[config.mk]
export PLATFORM = ihp-sg13g2
export DESIGN_NAME = twos_comp_deserializer_flat
export DESIGN_NICKNAME = d
export VERILOG_FILES = /design/src/rtl/twos_comp_pkg.sv /design/src/rtl/twos_comp_deserializer_if.sv /design/src/rtl/twos_comp_deserializer_negate_cell.sv /design/src/rtl/twos_comp_deserializer.sv /design/src/flat_wrapper.sv
export SDC_FILE = /design/constraint.sdc
export NUM_CORES = 1
export LEC_CHECK = 0
export BUFFER_PORTS_ARGS = -buffer_cell sg13g2_buf_2
export CORE_UTILIZATION = 55
export CTS_BUF_LIST = sg13g2_buf_4 sg13g2_buf_8 sg13g2_buf_16
export DETAILED_ROUTE_END_ITERATION = 16
export GPL_TIMING_DRIVEN = 1
export PLACE_DENSITY_LB_ADDON = 0.2
export SETUP_SLACK_MARGIN = 0.5
export SYNTH_ARGS = -nofsm -noshare
export SYNTH_HDL_FRONTEND = slang
export SYNTH_SLANG_ARGS = --single-unit
[constraint.sdc]
create_clock -name t_clk -period 2.6 [get_ports t_clk]
set_clock_uncertainty 0.1 [all_clocks]
set_input_delay 0.39 -clock t_clk [delete_from_list [all_inputs] [get_ports t_clk]]
set_output_delay 0.39 -clock t_clk [all_outputs]
set_load 0.05 [all_outputs]
[src/rtl/twos_comp_pkg.sv]
// Shared definitions for the serial two's-complement receive path.
//   W_DEFAULT : default frame/word width in bits.
//   state_t   : receive state machine encoding (IDLE waits for sof, RECV collects bits).
package twos_comp_pkg;

    localparam int W_DEFAULT = 8;

    typedef enum logic {
        IDLE = 1'b0,
        RECV = 1'b1
    } state_t;

endpackage

[src/rtl/twos_comp_deserializer_if.sv]
// Bus bundle between the serial link, the deserializer and the parallel consumer.
// Signals:
//   sin, sin_valid, sof     : serial bit, its qualifier and start-of-frame marker
//   dout, dout_raw          : recovered word and word as received
//   dout_valid, dout_ready  : parallel output handshake
//   overrun, frame_err      : sticky drop flag and mid-frame abort pulse
// Modports:
//   slave  : the deserializer side
//   master : the stimulus / consumer side
interface twos_comp_deserializer_if
    import twos_comp_pkg::*;
#(
    parameter int W = W_DEFAULT
);

    logic         sin;
    logic         sin_valid;
    logic         sof;
    logic [W-1:0] dout;
    logic [W-1:0] dout_raw;
    logic         dout_valid;
    logic         dout_ready;
    logic         overrun;
    logic         frame_err;

    modport slave (
        input  sin,
        input  sin_valid,
        input  sof,
        input  dout_ready,
        output dout,
        output dout_raw,
        output dout_valid,
        output overrun,
        output frame_err
    );

    modport master (
        output sin,
        output sin_valid,
        output sof,
        output dout_ready,
        input  dout,
        input  dout_raw,
        input  dout_valid,
        input  overrun,
        input  frame_err
    );

endinterface

[src/rtl/twos_comp_deserializer_negate_cell.sv]
// Bit-serial two's-complement negation cell (LSB first).
// Bits up to and including the first 1 pass unchanged; every later bit is inverted.
// Ports:
//   clk     : clock
//   srst    : synchronous active-high reset
//   clear   : first bit of a new frame (already qualified by enable)
//   enable  : a bit is accepted this cycle
//   bit_in  : incoming serial bit
//   bit_out : negated bit for bit_in (combinational)
module serial_negate_cell (
    input  logic clk,
    input  logic srst,
    input  logic clear,
    input  logic enable,
    input  logic bit_in,
    output logic bit_out
);

    logic seen_one_reg;

    // A clearing bit is the first bit of a frame, so it never sees an
    // earlier 1 even if the flop still holds one from the aborted frame.
    assign bit_out = (seen_one_reg & ~clear) ? ~bit_in : bit_in;

    always_ff @(posedge clk) begin
        if (srst) begin
            seen_one_reg <= 1'b0;
        end else if (enable) begin
            if (clear) begin
                seen_one_reg <= bit_in;
            end else begin
                seen_one_reg <= seen_one_reg | bit_in;
            end
        end
    end

endmodule

[src/rtl/twos_comp_deserializer.sv]
// Receive-end deserializer for LSB-first serial two's-complement frames.
// Collects W-bit frames, undoes the sender's negation bit-serially and
// presents both the raw and the recovered word with a valid/ready handshake.
// Ports:
//   t_clk : clock, all state updates on the rising edge
//   r     : synchronous active-high reset
//   bus   : slave side of twos_comp_deserializer_if (serial in, parallel out, flags)
module twos_comp_deserializer
    import twos_comp_pkg::*;
#(
    parameter int W = W_DEFAULT
) (
    input  logic                      t_clk,
    input  logic                      r,
    twos_comp_deserializer_if.slave   bus
);

    localparam int            CW   = $clog2(W);
    localparam logic [CW-1:0] LAST = CW'(W - 1);

    state_t        state_reg;
    logic [CW-1:0] count_reg;
    logic [W-1:0]  raw_reg;
    logic [W-1:0]  neg_reg;
    logic [W-1:0]  raw_next;
    logic [W-1:0]  neg_next;
    logic [W-1:0]  dout_reg;
    logic [W-1:0]  dout_raw_reg;
    logic          dout_valid_reg;
    logic          overrun_reg;
    logic          frame_err_reg;

    logic          accept;
    logic          start;
    logic          rec_bit;
    logic [CW-1:0] idx;
    logic          frame_done;

    assign accept = bus.sin_valid;
    assign start  = bus.sin_valid & bus.sof;

    // sof always writes position 0, even when it aborts a frame in progress.
    assign idx = start ? '0 : count_reg;

    // With W >= 2 a starting bit can never also be the last bit.
    assign frame_done = accept & ~start & (state_reg == RECV) & (count_reg == LAST);

    serial_negate_cell u_negate (
        .clk     (t_clk),
        .srst    (r),
        .clear   (start),
        .enable  (accept),
        .bit_in  (bus.sin),
        .bit_out (rec_bit)
    );

    // Next-value shift images: the current bit lands at idx; a new frame
    // clears the rest so no bits of an aborted frame linger.
    generate
        for (genvar gi = 0; gi < W; gi++) begin : g_bits
            assign raw_next[gi] = (idx == CW'(gi)) ? bus.sin
                                : (start ? 1'b0 : raw_reg[gi]);
            assign neg_next[gi] = (idx == CW'(gi)) ? rec_bit
                                : (start ? 1'b0 : neg_reg[gi]);
        end
    endgenerate

    always_ff @(posedge t_clk) begin
        if (r) begin
            state_reg      <= IDLE;
            count_reg      <= '0;
            raw_reg        <= '0;
            neg_reg        <= '0;
            dout_reg       <= '0;
            dout_raw_reg   <= '0;
            dout_valid_reg <= 1'b0;
            overrun_reg    <= 1'b0;
            frame_err_reg  <= 1'b0;
        end else begin
            frame_err_reg <= 1'b0;

            // Receive side
            if (start) begin
                frame_err_reg <= (state_reg == RECV);
                state_reg     <= RECV;
                count_reg     <= CW'(1);
                raw_reg       <= raw_next;
                neg_reg       <= neg_next;
            end else if (accept && state_reg == RECV) begin
                raw_reg <= raw_next;
                neg_reg <= neg_next;
                if (count_reg == LAST) begin
                    state_reg <= IDLE;
                    count_reg <= '0;
                end else begin
                    count_reg <= count_reg + CW'(1);
                end
            end

            // Output side: a completed word loads only if the holding
            // register is free or being emptied in this same cycle.
            if (frame_done) begin
                if (!dout_valid_reg || bus.dout_ready) begin
                    dout_reg       <= neg_next;
                    dout_raw_reg   <= raw_next;
                    dout_valid_reg <= 1'b1;
                end else begin
                    overrun_reg <= 1'b1;
                end
            end else if (dout_valid_reg && bus.dout_ready) begin
                dout_valid_reg <= 1'b0;
            end
        end
    end

    assign bus.dout       = dout_reg;
    assign bus.dout_raw   = dout_raw_reg;
    assign bus.dout_valid = dout_valid_reg;
    assign bus.overrun    = overrun_reg;
    assign bus.frame_err  = frame_err_reg;

endmodule

[src/flat_wrapper.sv]
// flat-port wrapper written by rule: the top's interface ports become plain ports
module twos_comp_deserializer_flat import twos_comp_pkg::*;
#(
    parameter int W = W_DEFAULT
)
  (t_clk, r, bus_sin, bus_sin_valid, bus_sof, bus_dout_ready, bus_dout, bus_dout_raw, bus_dout_valid, bus_overrun, bus_frame_err);
  twos_comp_deserializer_if #(.W(W)) bus_i ();
  input  logic t_clk;
  input  logic r;
  input wire logic [$bits(bus_i.sin)-1:0] bus_sin;
  input wire logic [$bits(bus_i.sin_valid)-1:0] bus_sin_valid;
  input wire logic [$bits(bus_i.sof)-1:0] bus_sof;
  input wire logic [$bits(bus_i.dout_ready)-1:0] bus_dout_ready;
  output wire logic [$bits(bus_i.dout)-1:0] bus_dout;
  output wire logic [$bits(bus_i.dout_raw)-1:0] bus_dout_raw;
  output wire logic [$bits(bus_i.dout_valid)-1:0] bus_dout_valid;
  output wire logic [$bits(bus_i.overrun)-1:0] bus_overrun;
  output wire logic [$bits(bus_i.frame_err)-1:0] bus_frame_err;
  assign bus_i.sin = bus_sin;
  assign bus_i.sin_valid = bus_sin_valid;
  assign bus_i.sof = bus_sof;
  assign bus_i.dout_ready = bus_dout_ready;
  assign bus_dout = bus_i.dout;
  assign bus_dout_raw = bus_i.dout_raw;
  assign bus_dout_valid = bus_i.dout_valid;
  assign bus_overrun = bus_i.overrun;
  assign bus_frame_err = bus_i.frame_err;
  twos_comp_deserializer #(.W(W)) u_core (.t_clk(t_clk), .r(r), .bus(bus_i));
endmodule
[ihp-sg13g2_excerpts/config.mk]
# From ihp-sg13g2/config.mk (excerpt)
# The design's config.mk overrides what is set with ?=.
export DONT_USE_CELLS += \
sg13g2_lgcp_1 \
sg13g2_sighold \
sg13g2_slgcp_1 \
sg13g2_dfrbp_2
export CORE_MARGIN ?= 17.5
export PLACE_DENSITY ?= 0.65
export MIN_ROUTING_LAYER    ?= Metal2
export MAX_ROUTING_LAYER    ?= Metal5
[ihp-sg13g2_excerpts/tech.lef]
# From ihp-sg13g2/lef/sg13g2_tech.lef (excerpt)
LAYER Metal1
  TYPE ROUTING ;
  DIRECTION HORIZONTAL ;
  PITCH 0.42 ;
  WIDTH 0.16 ;
END Metal1
LAYER Metal2
  TYPE ROUTING ;
  DIRECTION VERTICAL ;
  PITCH 0.48 ;
  WIDTH 0.20 ;
END Metal2
LAYER Metal3
  TYPE ROUTING ;
  DIRECTION HORIZONTAL ;
  PITCH 0.42 ;
  WIDTH 0.20 ;
END Metal3
LAYER Metal4
  TYPE ROUTING ;
  DIRECTION VERTICAL ;
  PITCH 0.48 ;
  WIDTH 0.20 ;
END Metal4
LAYER Metal5
  TYPE ROUTING ;
  DIRECTION HORIZONTAL ;
  PITCH 0.42 ;
  WIDTH 0.20 ;
END Metal5
# From ihp-sg13g2/lef/sg13g2_stdcell.lef (excerpt)
SITE CoreSite
  CLASS CORE ;
  SIZE 0.48 BY 3.78 ;
END CoreSite
[ihp-sg13g2_excerpts/setRC.tcl]
# From ihp-sg13g2/setRC.tcl (excerpt)
# kohm/um and pF/um, for estimates until the routed wires are extracted.
set_layer_rc -layer Metal2 -resistance 2.53519E-03 -capacitance 1.69121E-04
set_layer_rc -layer Metal3 -resistance 1.54329E-03 -capacitance 1.82832E-04
set_layer_rc -layer Metal4 -resistance 6.31424E-04 -capacitance 1.66454E-04
set_layer_rc -layer Metal5 -resistance 6.84051E-04 -capacitance 8.57431E-05
set_wire_rc -signal -resistance 2.07259E-03 -capacitance 1.73072E-04
set_wire_rc -clock -resistance 2.48603E-03 -capacitance 1.44812E-04
[ihp-sg13g2_excerpts/cells.lib]
/* Parts of the Liberty data used for synthesis and timing (excerpt, values as in the source).
   Cells: for some kinds of gate, the type with the most total area after synthesis (run 1). It also
   covers part of the worst setup path after synthesis (run 1). Delay tables are given for some arcs
   of that path. Other cells, attributes and tables are omitted. */
/* ihp-sg13g2/lib/sg13g2_stdcell_typ_1p20V_25C.lib */
library (sg13g2_stdcell_typ_1p20V_25C) {
  delay_model : table_lookup;
  capacitive_load_unit (1,pf);
  leakage_power_unit : "1pW";
  time_unit : "1ns";
  voltage_unit : "1V";
  nom_temperature : 25;
  nom_voltage : 1.2;
  operating_conditions (sg13g2_stdcell_typ_1p20V_25C) {
    process : 1;
    temperature : 25;
    voltage : 1.2;
  }
  lu_table_template (TIMING_DELAY_7x7ds1) {
    variable_1 : input_net_transition;
    variable_2 : total_output_net_capacitance;
  }
  cell (sg13g2_a21oi_1) {
    area : 9.072;
    cell_leakage_power : 114.477;
    pin (Y) {
      direction : "output";
      function : "!((A1*A2)+B1)";
      max_capacitance : 0.3;
    }
    pin (A1) {
      direction : "input";
      capacitance : 0.00301392;
    }
    pin (A2) {
      direction : "input";
      capacitance : 0.00304949;
    }
    pin (B1) {
      direction : "input";
      capacitance : 0.00287829;
    }
  }
  cell (sg13g2_buf_16) {
    area : 45.36;
    pin (X) {
      direction : "output";
      function : "A";
      max_capacitance : 4.8;
      timing () {
        related_pin : "A";
        timing_sense : positive_unate;
        timing_type : combinational;
        cell_rise (TIMING_DELAY_7x7ds1) {
          index_1 ("0.0186, 0.0966, 0.174, 0.3294, 0.6408, 1.263, 2.5074");
          index_2 ("0.001, 0.3744, 0.624, 1.0368, 1.728, 2.88, 4.8");
          values ( \
            "0.0559696, 0.129942, 0.174003, 0.246122, 0.366899, 0.567565, 0.901839", \
            "0.09361, 0.168776, 0.212744, 0.284899, 0.405533, 0.606663, 0.940961", \
            "0.118026, 0.195208, 0.238981, 0.311206, 0.431669, 0.632459, 0.966917", \
            "0.153532, 0.234971, 0.278392, 0.350112, 0.470125, 0.670778, 1.00496", \
            "0.20233, 0.294003, 0.336776, 0.408536, 0.527923, 0.72739, 1.06152", \
            "0.267844, 0.375442, 0.419163, 0.490642, 0.60992, 0.808407, 1.14129", \
            "0.357741, 0.487835, 0.534002, 0.609052, 0.728364, 0.926306, 1.25873" \
          );
        }
      }
    }
    pin (A) {
      direction : "input";
      capacitance : 0.0170499;
    }
  }
  cell (sg13g2_dfrbpq_1) {
    area : 48.9888;
    cell_leakage_power : 510.516;
    pin (Q) {
      direction : "output";
      function : "IQ";
      max_capacitance : 0.3;
    }
    pin (CLK) {
      direction : "input";
      capacitance : 0.00276968;
    }
    pin (D) {
      direction : "input";
      capacitance : 0.00141962;
    }
    pin (RESET_B) {
      direction : "input";
      capacitance : 0.00508666;
    }
    ff (IQ,IQN) {
      clear : "RESET_B'";
      clocked_on : "CLK";
      next_state : "D";
    }
  }
  cell (sg13g2_mux2_1) {
    area : 18.144;
    cell_leakage_power : 246.339;
    pin (X) {
      direction : "output";
      function : "(!S*A0)+(S*A1)";
      max_capacitance : 0.3;
    }
    pin (A0) {
      direction : "input";
      capacitance : 0.00278055;
    }
    pin (A1) {
      direction : "input";
      capacitance : 0.00288461;
    }
    pin (S) {
      direction : "input";
      capacitance : 0.00505031;
    }
  }
  cell (sg13g2_nor2_1) {
    area : 7.2576;
    cell_leakage_power : 82.9235;
    pin (Y) {
      direction : "output";
      function : "!(A+B)";
      max_capacitance : 0.3;
      timing () {
        related_pin : "B";
        timing_sense : negative_unate;
        timing_type : combinational;
        cell_fall (TIMING_DELAY_7x7ds1) {
          index_1 ("0.0186, 0.0966, 0.174, 0.3294, 0.6408, 1.263, 2.5074");
          index_2 ("0.001, 0.0234, 0.039, 0.0648, 0.108, 0.18, 0.3");
          values ( \
            "0.0219387, 0.0737406, 0.108211, 0.165142, 0.260506, 0.419373, 0.68405", \
            "0.0431965, 0.119781, 0.157191, 0.215366, 0.310773, 0.469518, 0.734276", \
            "0.0545436, 0.154157, 0.198188, 0.261703, 0.359724, 0.518755, 0.783124", \
            "0.0688692, 0.205559, 0.262306, 0.339533, 0.449556, 0.615191, 0.880689", \
            "0.0873237, 0.280785, 0.358076, 0.459941, 0.597672, 0.790102, 1.0737", \
            "0.10902, 0.384406, 0.495475, 0.63532, 0.822689, 1.06863, 1.40788", \
            "0.131103, 0.515321, 0.67762, 0.882984, 1.14255, 1.48329, 1.92656" \
          );
        }
      }
    }
    pin (A) {
      direction : "input";
      capacitance : 0.00304068;
    }
    pin (B) {
      direction : "input";
      capacitance : 0.00291906;
    }
  }
  cell (sg13g2_o21ai_1) {
    area : 9.072;
    cell_leakage_power : 126.64;
    pin (Y) {
      direction : "output";
      function : "!((A1+A2)*B1)";
      max_capacitance : 0.3;
    }
    pin (A1) {
      direction : "input";
      capacitance : 0.00337155;
    }
    pin (A2) {
      direction : "input";
      capacitance : 0.0033406;
    }
    pin (B1) {
      direction : "input";
      capacitance : 0.00320963;
    }
  }
}
-- Cells and area after synthesis (run 1), for the excerpt's cell types
- cells by type (library cell ; count ; total area (um^2)):
    dfrbpq_1 ; 38 ; 1861.6
    a21oi_1 ; 25 ; 226.8
    o21ai_1 ; 18 ; 163.3
    nor2_1 ; 22 ; 159.7
    mux2_1 ; 7 ; 127.0
    buf_16 ; 1 ; 45.4
    other types (24) ; 77 ; 792.9
    all cells ; 188 ; 3376.6

-- Slew, load and delay along the worst setup path after synthesis (run 1)
OpenSTA, ideal clock, no wires.
- path kind: input to register
- input arrival: 0.3900 ns
- arcs (library cell ; arc ; edges ; input slew (ns) ; fanout ; output load (pF) ; arc delay (ns) ; arrival at the output (ns)):
    buf_16 ; A->X ; rise->rise ; 0.0000 ; 10 ; 0.0319 ; 0.0531 ; 0.4431
    nand2_2 ; A->Y ; rise->fall ; 0.0211 ; 9 ; 0.0280 ; 0.0882 ; 0.5313
    nor4_2 ; B->Y ; fall->rise ; 0.0996 ; 3 ; 0.0205 ; 0.2503 ; 0.7816
    buf_8 ; A->X ; rise->rise ; 0.2367 ; 10 ; 0.0329 ; 0.1460 ; 0.9275
    nor2_1 ; B->Y ; rise->fall ; 0.0395 ; 1 ; 0.0058 ; 0.0400 ; 0.9676
    nor3_2 ; B->Y ; fall->rise ; 0.0645 ; 1 ; 0.0014 ; 0.0810 ; 1.0486
- arrival: 1.0486 ns
- required time: 2.3744 ns
- path slack: 1.3258 ns

==> results of run 1 <==
through the flow:
stage	std cells	setup WS (ns)	hold WS, ns	area [um^2]
after floorplan	225	1.33	0.169	3650
after global routing	263	0.901	0.219	3930
final	263	1.02	0.189	3930
after detailed placement	252	0.923	0.184	3790
after global placement	252	0.941	0.175	3790
after CTS	263	1.04	0.195	3930
cells in the final DEF (no fill, tap or decap), types with 2 or more instances in the layout:
| cell | instances |
|---|---|
| dfrbpq_1 | 38 |
| tiehi | 38 |
| a21oi_1 | 25 |
| buf_2 | 24 |
| nor2_1 | 22 |
| o21ai_1 | 18 |
| buf_1 | 15 |
| nand2_1 | 12 |
| and2_1 | 11 |
| buf_4 | 9 |
| inv_1 | 8 |
| mux2_1 | 7 |
| nor3_1 | 6 |
| nor3_2 | 5 |
| nand2b_1 | 4 |
| nand4_1 | 3 |
| nor4_1 | 2 |
| nand3b_1 | 2 |
| nand3_1 | 2 |
| xnor2_1 | 2 |
| nor2b_1 | 2 |
routing by layer:
layer,up-vias,track usage [%]
Metal1,783,-
Metal2,620,15.1
Metal3,25,10.4
Metal4,0,0
Metal5,-,0
logic make-up (layout without fill, tap and decap cells):
| kind of cell | count (synthesis) | in the layout | share of synthesized area (%) |
|---|---|---|---|
| muxes | 7 | 7 | 3.76 |
| DFF | 38 | 38 | 55.1 |
| buffers and inverters | 19 | 57 | 6.66 |
| xor gates and xnor gates | 3 | 3 | 1.29 |
| AOI/OAI and AO/OA | 44 | 44 | 12.0 |
| and+or+nand+nor | 76 | 76 | 21.0 |
| other | 1 | 38 | 0.215 |
layout make-up:
type	count	share of cell area (%)
flip-flops and latches	38	47.4
multi-input cells	130	32.7
repair buffers	39	8.31
tie cells	38	7.02
clock buffers	9	3.33
inverters	7	1.02
clock inverters	2	0.277
worst paths after layout:
check,endpoint,depth (start not counted),start
worst max-delay path,u_core.bus.dout[1],6,u_core.count_reg[2]
worst min-delay path,u_core.bus.overrun,2,u_core.bus.overrun
worst max register to register,u_core.bus.dout[1],6,u_core.count_reg[2]
worst min register to register,u_core.bus.overrun,2,u_core.bus.overrun
tightest hold or removal path, cell delays in order (launching register included):
cell	delay, ns
dfrbpq_1	0.18
a21oi_1	0.05
nor2_1	0.03
power breakdown:
part	switching [mW]	internal, mW	total, mW
Combinational	0.0303	0.0107	0.0410
Clock	0.125	0.129	0.254
Sequential	0.00370	0.796	0.800
==> out/results.ini, run 1 <==
[critical_path]
path_common_cell = buf_1
path_class = reg2reg
critical_path.startpoint_type = flop
r2r_slack_ns = 1.02
worstPathArrival_ns = 1.57
critPathMaxFanout = 8
critPathBufInv = 2
worst_ep_required_time_ns = 2.59
cpMaxStageDelayCell = nor4_2
path_delay_family = simple AND/OR/NAND/NOR gates
crit_chain = nand3_1, nor4_2, buf_1, buf_1, nor2_1, nor3_2
endpoint_kind = flop
slowest_delay_ns = 0.33

[route]
dr.pass1.iters = 4
routedWlPerCell_um = 20.0
ant_nets = 0
vias_per_cell = 5.43
vias = 1428
wl_um = 5260
route.metal4.wl_um = 98
wl_metal2_um = 2730
top_layer_used = Metal4
drc = 0
route.metal3.wl_um = 2430
drt_iter0_drc = 93

[timing]
rsz0062_at_grt = false
finalCriticalPeriod_ns = 1.58
min_period_over_period_pct = 60.9
finalHoldViolCount = 0
timing.fmax_mhz = 631
final_max_slew_viol_count = 0
slew_headroom_pct = 85.3
tightest_slew_ns = 0.369
drv_fanout = 0
tns_ns = 0
final-setup-viol-count = 0

[clock_network]
cts_made_buffers = 9
root_buffer = buf_4
postCtsSetupRepairBufs = 0
max-clock-path-buffers = 2
cts_max_level = 3
ctsResizeCount = 0
clkTransAtPathRegs_ns = 0.04
cts-hold-fix-buffers = 0
numClockSinks = 38
tritoncts = built
clk_latency_ns = 0.22

[floorplanning]
initial_core_util_pct = 57.4
die_area_um2 = 12800
n_tap_cell = 0
die_h_um = 113
rows = 20
pin_count = 25
core_area_um2 = 5880
die_x_um = 113

[yosys]
syn_area_um2 = 3380
synth.area.top_cells = dfrbpq_1 55%, a21oi_1 6.7%, o21ai_1 4.8%
syn_area_per_cell_um2 = 18.0
ys_seq_area_share_pct = 55.1
netlist.area_leader.share_pct = 55.1
dominantRegCellSynth = dfrbpq_1
syn_inst = 188
synth.distinct_cells = 30
yosysMostFrequentCell = dfrbpq_1
synth-seq-cells = 38
synth_commonest_cells = 38 x dfrbpq_1, 25 x a21oi_1, 22 x nor2_1, 18 x o21ai_1, 12 x nand2_1
yosysTopAreaCell = dfrbpq_1
synth_warnings = 1

[placement]
numPortBuffers = 24
hpwl_um = 4160
gp_congestion = 0.448

[final_layout]
multi_input_area_um2 = 1280
drive_above_1_share_pct = 16.0
fin_util_pct = 66.8
n_fill_cell = 301
layout.nets = 269
num_antenna_cells = 0
seq_area_um2 = 1860
synthToLayoutAreaGrowth_pct = 16.3

[power_and_ir_drop]
irDropWorstVdd_uv = 1600
power_mw = 1.10
leakage_nw = 139
powerDensity_nw_per_um2 = 279

[global_routing]
antenna_found_initial = 0
grt_start_max_net_pins = 9
grt-ovfl-total = 0
grt_pass1_vias = 1534
track_usage_pct = 6.23
grt_pass1_wl_um = 8840

[run]
cap_violations = 0

[min_path]
hp-class = reg2reg

[status]
status = completed

Note: power is estimated with default switching activity, not from simulation.
==> run 2: changes to the inputs <==
CORE_UTILIZATION = 51   (was 55)
clock period = 1.4 ns   (was 2.6 ns; I/O delays follow)
==> out/results.ini, run 2 (synthesis gave the netlist of run 1 again) <==
[global_routing]
track_usage_pct = 6.61  ; was 6.23%
antenna_found_initial = 0  ; unchanged
grt_pass1_wl_um = 10000  ; was 8840 um
grt-ovfl-total = 0  ; unchanged
grt_pass1_vias = 1668  ; was 1,534
grt_start_max_net_pins = 9  ; unchanged

[timing]
final_max_slew_viol_count = 0  ; unchanged
finalCriticalPeriod_ns = 1.17  ; was 1.58 ns
drv_fanout = 0  ; unchanged
min_period_over_period_pct = 83.5  ; was 60.9%
timing.fmax_mhz = 856  ; was 631 MHz
rsz0062_at_grt = true  ; was false
final-setup-viol-count = 0  ; unchanged
slew_headroom_pct = 92.4  ; was 85.3%
finalHoldViolCount = 0  ; unchanged
setup_ws_ns = 0.232  ; was 1.02 ns
tightest_slew_ns = 0.191  ; was 0.369 ns
tns_ns = 0  ; unchanged

[critical_path]
path_class = reg2reg  ; unchanged
worstPathArrival_ns = 1.19  ; was 1.57 ns
endpoint_kind = flop  ; unchanged
worst_ep_required_time_ns = 1.42  ; was 2.59 ns
r2r_cells = 6  ; unchanged
critical_path.startpoint_type = flop  ; unchanged
critPathMaxFanout = 4  ; was 8

[final_layout]
num_antenna_cells = 0  ; unchanged
synthToLayoutAreaGrowth_pct = 45.0  ; was 16.3%
fin_util_pct = 76.5  ; was 66.8%
seq_area_um2 = 1880  ; was 1860 um^2
mostFrequentLayoutCells = 38 x tiehi, 30 x buf_1, 30 x dfrbpq_1  ; was 38 x dfrbpq_1, 38 x tiehi, 25 x a21oi_1
n_fill_cell = 256  ; was 301
drive_above_1_share_pct = 32.9  ; was 16.0%
final_common_cell = tiehi
layout.nets = 308  ; was 269
multi_input_area_um2 = 1420  ; was 1280 um^2

[route]
drt_iter0_drc = 108  ; was 93
vias_per_cell = 5.45  ; was 5.43
dr.pass1.iters = 4  ; unchanged
vias = 1672  ; was 1,428
ant_nets = 0  ; unchanged
routedWlPerCell_um = 22.7  ; was 20.0 um
wl_um = 6980  ; was 5260 um
drc = 0  ; unchanged

[min_path]
hp-class = in2reg  ; was reg2reg
holdPathStages = 3  ; was 2

[clock_network]
clk_latency_ns = 0.22  ; about the same
cts_made_buffers = 9  ; unchanged
root_buffer = buf_4  ; unchanged
cts_max_level = 3  ; unchanged
numClockSinks = 38  ; unchanged
tritoncts = built  ; unchanged
clkTransAtPathRegs_ns = 0.05  ; was 0.04 ns
cts-hold-fix-buffers = 0  ; unchanged
max-clock-path-buffers = 2  ; unchanged

[floorplanning]
rows = 21  ; was 20
pin_count = 25  ; unchanged
die_h_um = 116  ; was 113 um
core_area_um2 = 6400  ; was 5880 um^2
die_x_um = 116  ; was 113 um
initial_core_util_pct = 52.7  ; was 57.4%
die_area_um2 = 13500  ; was 12,800 um^2
n_tap_cell = 0  ; unchanged

[placement]
numPortBuffers = 24  ; unchanged
hpwl_um = 4280  ; was 4160 um
gp_congestion = 0.461  ; was 0.448
pre_cts_slack_ns = 0.153  ; was 0.923 ns

[status]
status = completed  ; unchanged

[run]
cap_violations = 0  ; unchanged

[power_and_ir_drop]
leakage_nw = 140  ; was 139 nW
powerDensity_nw_per_um2 = 430  ; was 279 nW/um^2
irDropWorstVdd_uv = 6410  ; was 1600 uV

==> run 2: cell types whose count changed in the layout (fill, tap and decap cells not counted), moves of 5 or more <==
cell,change
dfrbpq_1,-8
nor2_2,+9
nor2_1,-9
a21oi_2,+5
nand2_1,-5
buf_1,+15
a21oi_1,-5
dfrbpq_2,+8
nand2_2,+5
buf_2,-9
buf_8,+28
==> run 2: timing repair <==
item                                   CTS  global route
endpoints found under the hold margin    0             0
pin swaps                               19            16
setup buffers                           17             9
setup endpoints to repair               33            52
resized for setup                       51            49
==> run 2: final cells by class <==
| type | instances | area share [%] |
|---|---|---|
| inverter | 7 | 0.852 |
| sequential | 38 | 38.3 |
| clock inverter | 7 | 0.778 |
| clock buffer | 9 | 2.67 |
| multi-input combinational | 130 | 28.9 |
| tie | 38 | 5.63 |
| timing repair buffer | 78 | 22.8 |
==> run 2: report_power, final <==
| part | switching [mW] | internal (mW) |
|---|---|---|
| combinational | 0.0721 | 0.0312 |
| sequential | 0.00517 | 1.48 |
| clock | 0.266 | 0.251 |
==> run 2: worst max-delay path, cell delays in order, from the launching register on <==
cell	delay, ns
dfrbpq_2	0.22
buf_1	0.11
nand4_1	0.20
buf_1	0.12
nor2_2	0.08
mux2_1	0.17
and2_1	0.08
==> run 2: metrics by stage <==
stage / instance area, um^2 / instances / hold slack, ns / total power, mW
6_report: 4900 / 307 / 0.0815 / 2.11
5_1_grt: 4900 / 307 / 0.0717 / 2.17
4_1_cts: 4500 / 298 / 0.0694 / 2.10
3_5_place_dp: 3910 / 265 / 0.174 / 1.58
3_3_place_gp: 3910 / 265 / 0.176 / 1.58
2_1_floorplan: 3660 / 225 / 0.169 / 1.56
==> run 2: routing by layer <==
| metal | vias up | track usage (%) | routed length (um) |
|---|---|---|---|
| Metal1 | 868 | - | - |
| Metal2 | 757 | 17.2 | 3980 |
| Metal3 | 45 | 10.2 | 2770 |
| Metal4 | 2 | 0 | 212 |
| Metal5 | - | 0 | 6 |
==> run 2: path summary, 6_finish.rpt <==
kind,startpoint,to,slack [ns]
setup / recovery,u_core.count_reg[0],u_core.raw_reg[3],0.23
hold / removal,bus_sin,u_core.bus.dout_raw[7],0.08
setup reg to reg,u_core.count_reg[0],u_core.raw_reg[3],0.23
hold reg to reg,u_core.bus.overrun,u_core.bus.overrun,0.19
==> run 3: changes to the inputs <==
CORE_UTILIZATION = 55   (was 51)
clock period = 1.1 ns   (was 1.4 ns; I/O delays follow)
==> out/results.ini, run 3 (synthesis gave the netlist of run 1 again) <==
[status]
status = complete, but fails checks  ; was completed
violations = negative setup slack

[final_layout]
drive_above_1_share_pct = 37.4  ; was 32.9%
n_fill_cell = 166  ; was 256
fin_util_pct = 86.9  ; was 76.5%
layout.nets = 327  ; was 308
synthToLayoutAreaGrowth_pct = 51.3  ; was 45.0%
seq_area_um2 = 1900  ; was 1880 um^2
design_area_um2 = 5110  ; was 4900 um^2
multi_input_area_um2 = 1420  ; about the same
mostFrequentLayoutCells = 42 x buf_1, 38 x tiehi, 31 x buf_8  ; was 38 x tiehi, 30 x buf_1, 30 x dfrbpq_1
num_antenna_cells = 0  ; unchanged
final_common_cell = buf_1  ; was tiehi

[global_routing]
antenna_found_initial = 0  ; unchanged
track_usage_pct = 8.63  ; was 6.61%
grt-ovfl-total = 0  ; unchanged
grt_pass1_wl_um = 11900  ; was 10,000 um
grt_start_max_net_pins = 9  ; unchanged
grt_pass1_vias = 1837  ; was 1,668

[critical_path]
slowest_delay_ns = 0.23  ; was 0.22 ns
crit_chain = nand3_1, buf_1, or4_1, buf_2, buf_8, nor3_2, nor3_1  ; was buf_1, nand4_1, buf_1, nor2_2, mux2_1, and2_1
critPathMaxFanout = 4  ; unchanged
path_class = reg2reg  ; unchanged
regToRegEndpoint = u_core.bus.dout[3]  ; was u_core.raw_reg[3]
critical_path.startpoint_type = flop  ; unchanged
r2r_slack_ns = -0.14  ; was 0.23 ns
cpMaxStageDelayCell = or4_1  ; was dfrbpq_2
rr_startpoint = u_core.count_reg[0]  ; unchanged
endpoint_kind = flop  ; unchanged
r2r_cells = 7  ; was 6
crit_path_start = u_core.count_reg[0]  ; unchanged
worstPathArrival_ns = 1.24  ; was 1.19 ns
worst_ep_required_time_ns = 1.10  ; was 1.42 ns

[placement]
numPortBuffers = 24  ; unchanged
hpwl_um = 4540  ; was 4280 um
placedInstanceArea_um2 = 4100  ; was 3910 um^2
gp_congestion = 0.448  ; was 0.461

[route]
routedWlPerCell_um = 28.5  ; was 22.7 um
wl_um = 9280  ; was 6980 um
drc = 0  ; unchanged
wl_metal2_um = 4800  ; was 3980 um
vias = 1971  ; was 1,672
vias_per_cell = 6.05  ; was 5.45
ant_nets = 0  ; unchanged
dr.pass1.iters = 4  ; unchanged
route.metal4.wl_um = 1020  ; was 212 um
drt_iter0_drc = 179  ; was 108
route.metal3.wl_um = 3460  ; was 2770 um

[clock_network]
cts_made_buffers = 9  ; unchanged
max-clock-path-buffers = 2  ; unchanged
tritoncts = built  ; unchanged
cts-hold-fix-buffers = 0  ; unchanged
clkTransAtPathRegs_ns = 0.05  ; about the same
cts_max_level = 3  ; unchanged
numClockSinks = 38  ; unchanged
root_buffer = buf_4  ; unchanged
clk_latency_ns = 0.22  ; about the same

[timing]
slew_headroom_pct = 92.3  ; was 92.4%
finalCriticalPeriod_ns = 1.24  ; was 1.17 ns
rsz0062_at_grt = true  ; unchanged
setup_ws_ns = -0.142  ; was 0.232 ns
tightest_slew_ns = 0.194  ; was 0.191 ns
finalHoldViolCount = 0  ; unchanged
drv_fanout = 0  ; unchanged
final-setup-viol-count = 22  ; was 0
final_max_slew_viol_count = 0  ; unchanged
timing.fmax_mhz = 805  ; was 856 MHz
min_period_over_period_pct = 113  ; was 83.5%

[floorplanning]
n_tap_cell = 0  ; unchanged
initial_core_util_pct = 57.4  ; was 52.7%
pin_count = 25  ; unchanged
rows = 20  ; was 21
core_area_um2 = 5880  ; was 6400 um^2
die_area_um2 = 12800  ; was 13,500 um^2
die_h_um = 113  ; was 116 um
die_x_um = 113  ; was 116 um

[power_and_ir_drop]
leakage_nw = 103  ; was 140 nW
powerDensity_nw_per_um2 = 536  ; was 430 nW/um^2
power_mw = 2.74  ; was 2.11 mW
irDropWorstVdd_uv = 5880  ; was 6410 uV

[run]
cap_violations = 0  ; unchanged

[min_path]
hp-start = r  ; was bus_sin
hp-class = in2reg  ; unchanged
min_to = u_core.bus.dout[5]  ; was u_core.bus.dout_raw[7]
holdPathStages = 2  ; was 3

run 3: critical path, delay by kind of cell, from the launching register on:
family,cells,cell delay [ns]
AND/OR/NAND/NOR,4,0.53
flip-flops,1,0.21
buffers and inverters,3,0.29
run 3: layout make-up:
| type | count | area share [%] |
|---|---|---|
| timing repair buffer | 97 | 25.5 |
| tie | 38 | 5.40 |
| multi-input combinational | 130 | 27.8 |
| inverter | 7 | 0.817 |
| sequential | 38 | 37.2 |
| clock inverter | 7 | 0.746 |
| clock buffer | 9 | 2.56 |
run 3: power by group:
| group | switching, mW | total (mW) | internal, mW |
|---|---|---|---|
| Clock | 0.375 | 0.696 | 0.321 |
| Sequential | 0.00724 | 1.89 | 1.88 |
| Combinational | 0.103 | 0.153 | 0.0499 |
| Total | 0.485 | 2.74 | 2.25 |
run 3: worst max-delay path by stage:
stage | to | slack, ns | cells after the start
2_1_floorplan | u_core.bus.dout[2] | 0.03 | 6
3_3_place_gp | u_core.raw_reg[1] | 0.02 | 6
3_5_place_dp | u_core.bus.dout_raw[4] | 0.008 | 6
4_1_cts | u_core.bus.dout_raw[3] | -0.03 | 6
5_1_grt | u_core.bus.dout[3] | -0.22 | 7
6_report | u_core.bus.dout[3] | -0.14 | 7
run 3: through the flow:
step	setup TNS, ns	worst slack (ns)	hold slack (ns)	std cells
finish	-1.27	-0.142	0.0418	326
global route	-3.05	-0.217	0.0382	326
CTS	-0.100	-0.0282	0.0244	315
detailed placement	0	0.00771	0.180	274
global placement	0	0.0234	0.171	274
floorplan	0	0.0291	0.169	225
run 3: timing repair:
| item | CTS | global route |
|---|---|---|
| setup buffers | 25 | 11 |
| endpoints found under the setup margin | 57 | 57 |
| gates resized for setup | 72 | 28 |
| pin swaps | 15 | 16 |
run 3: routing by layer:
metal / GRT usage, % / share of wire (%) / up-vias
Metal5: 0 / 0 / -
Metal4: 0.114 / 11 / 0
Metal3: 12.3 / 37 / 123
Metal2: 23.5 / 52 / 945
Metal1: - / - / 903
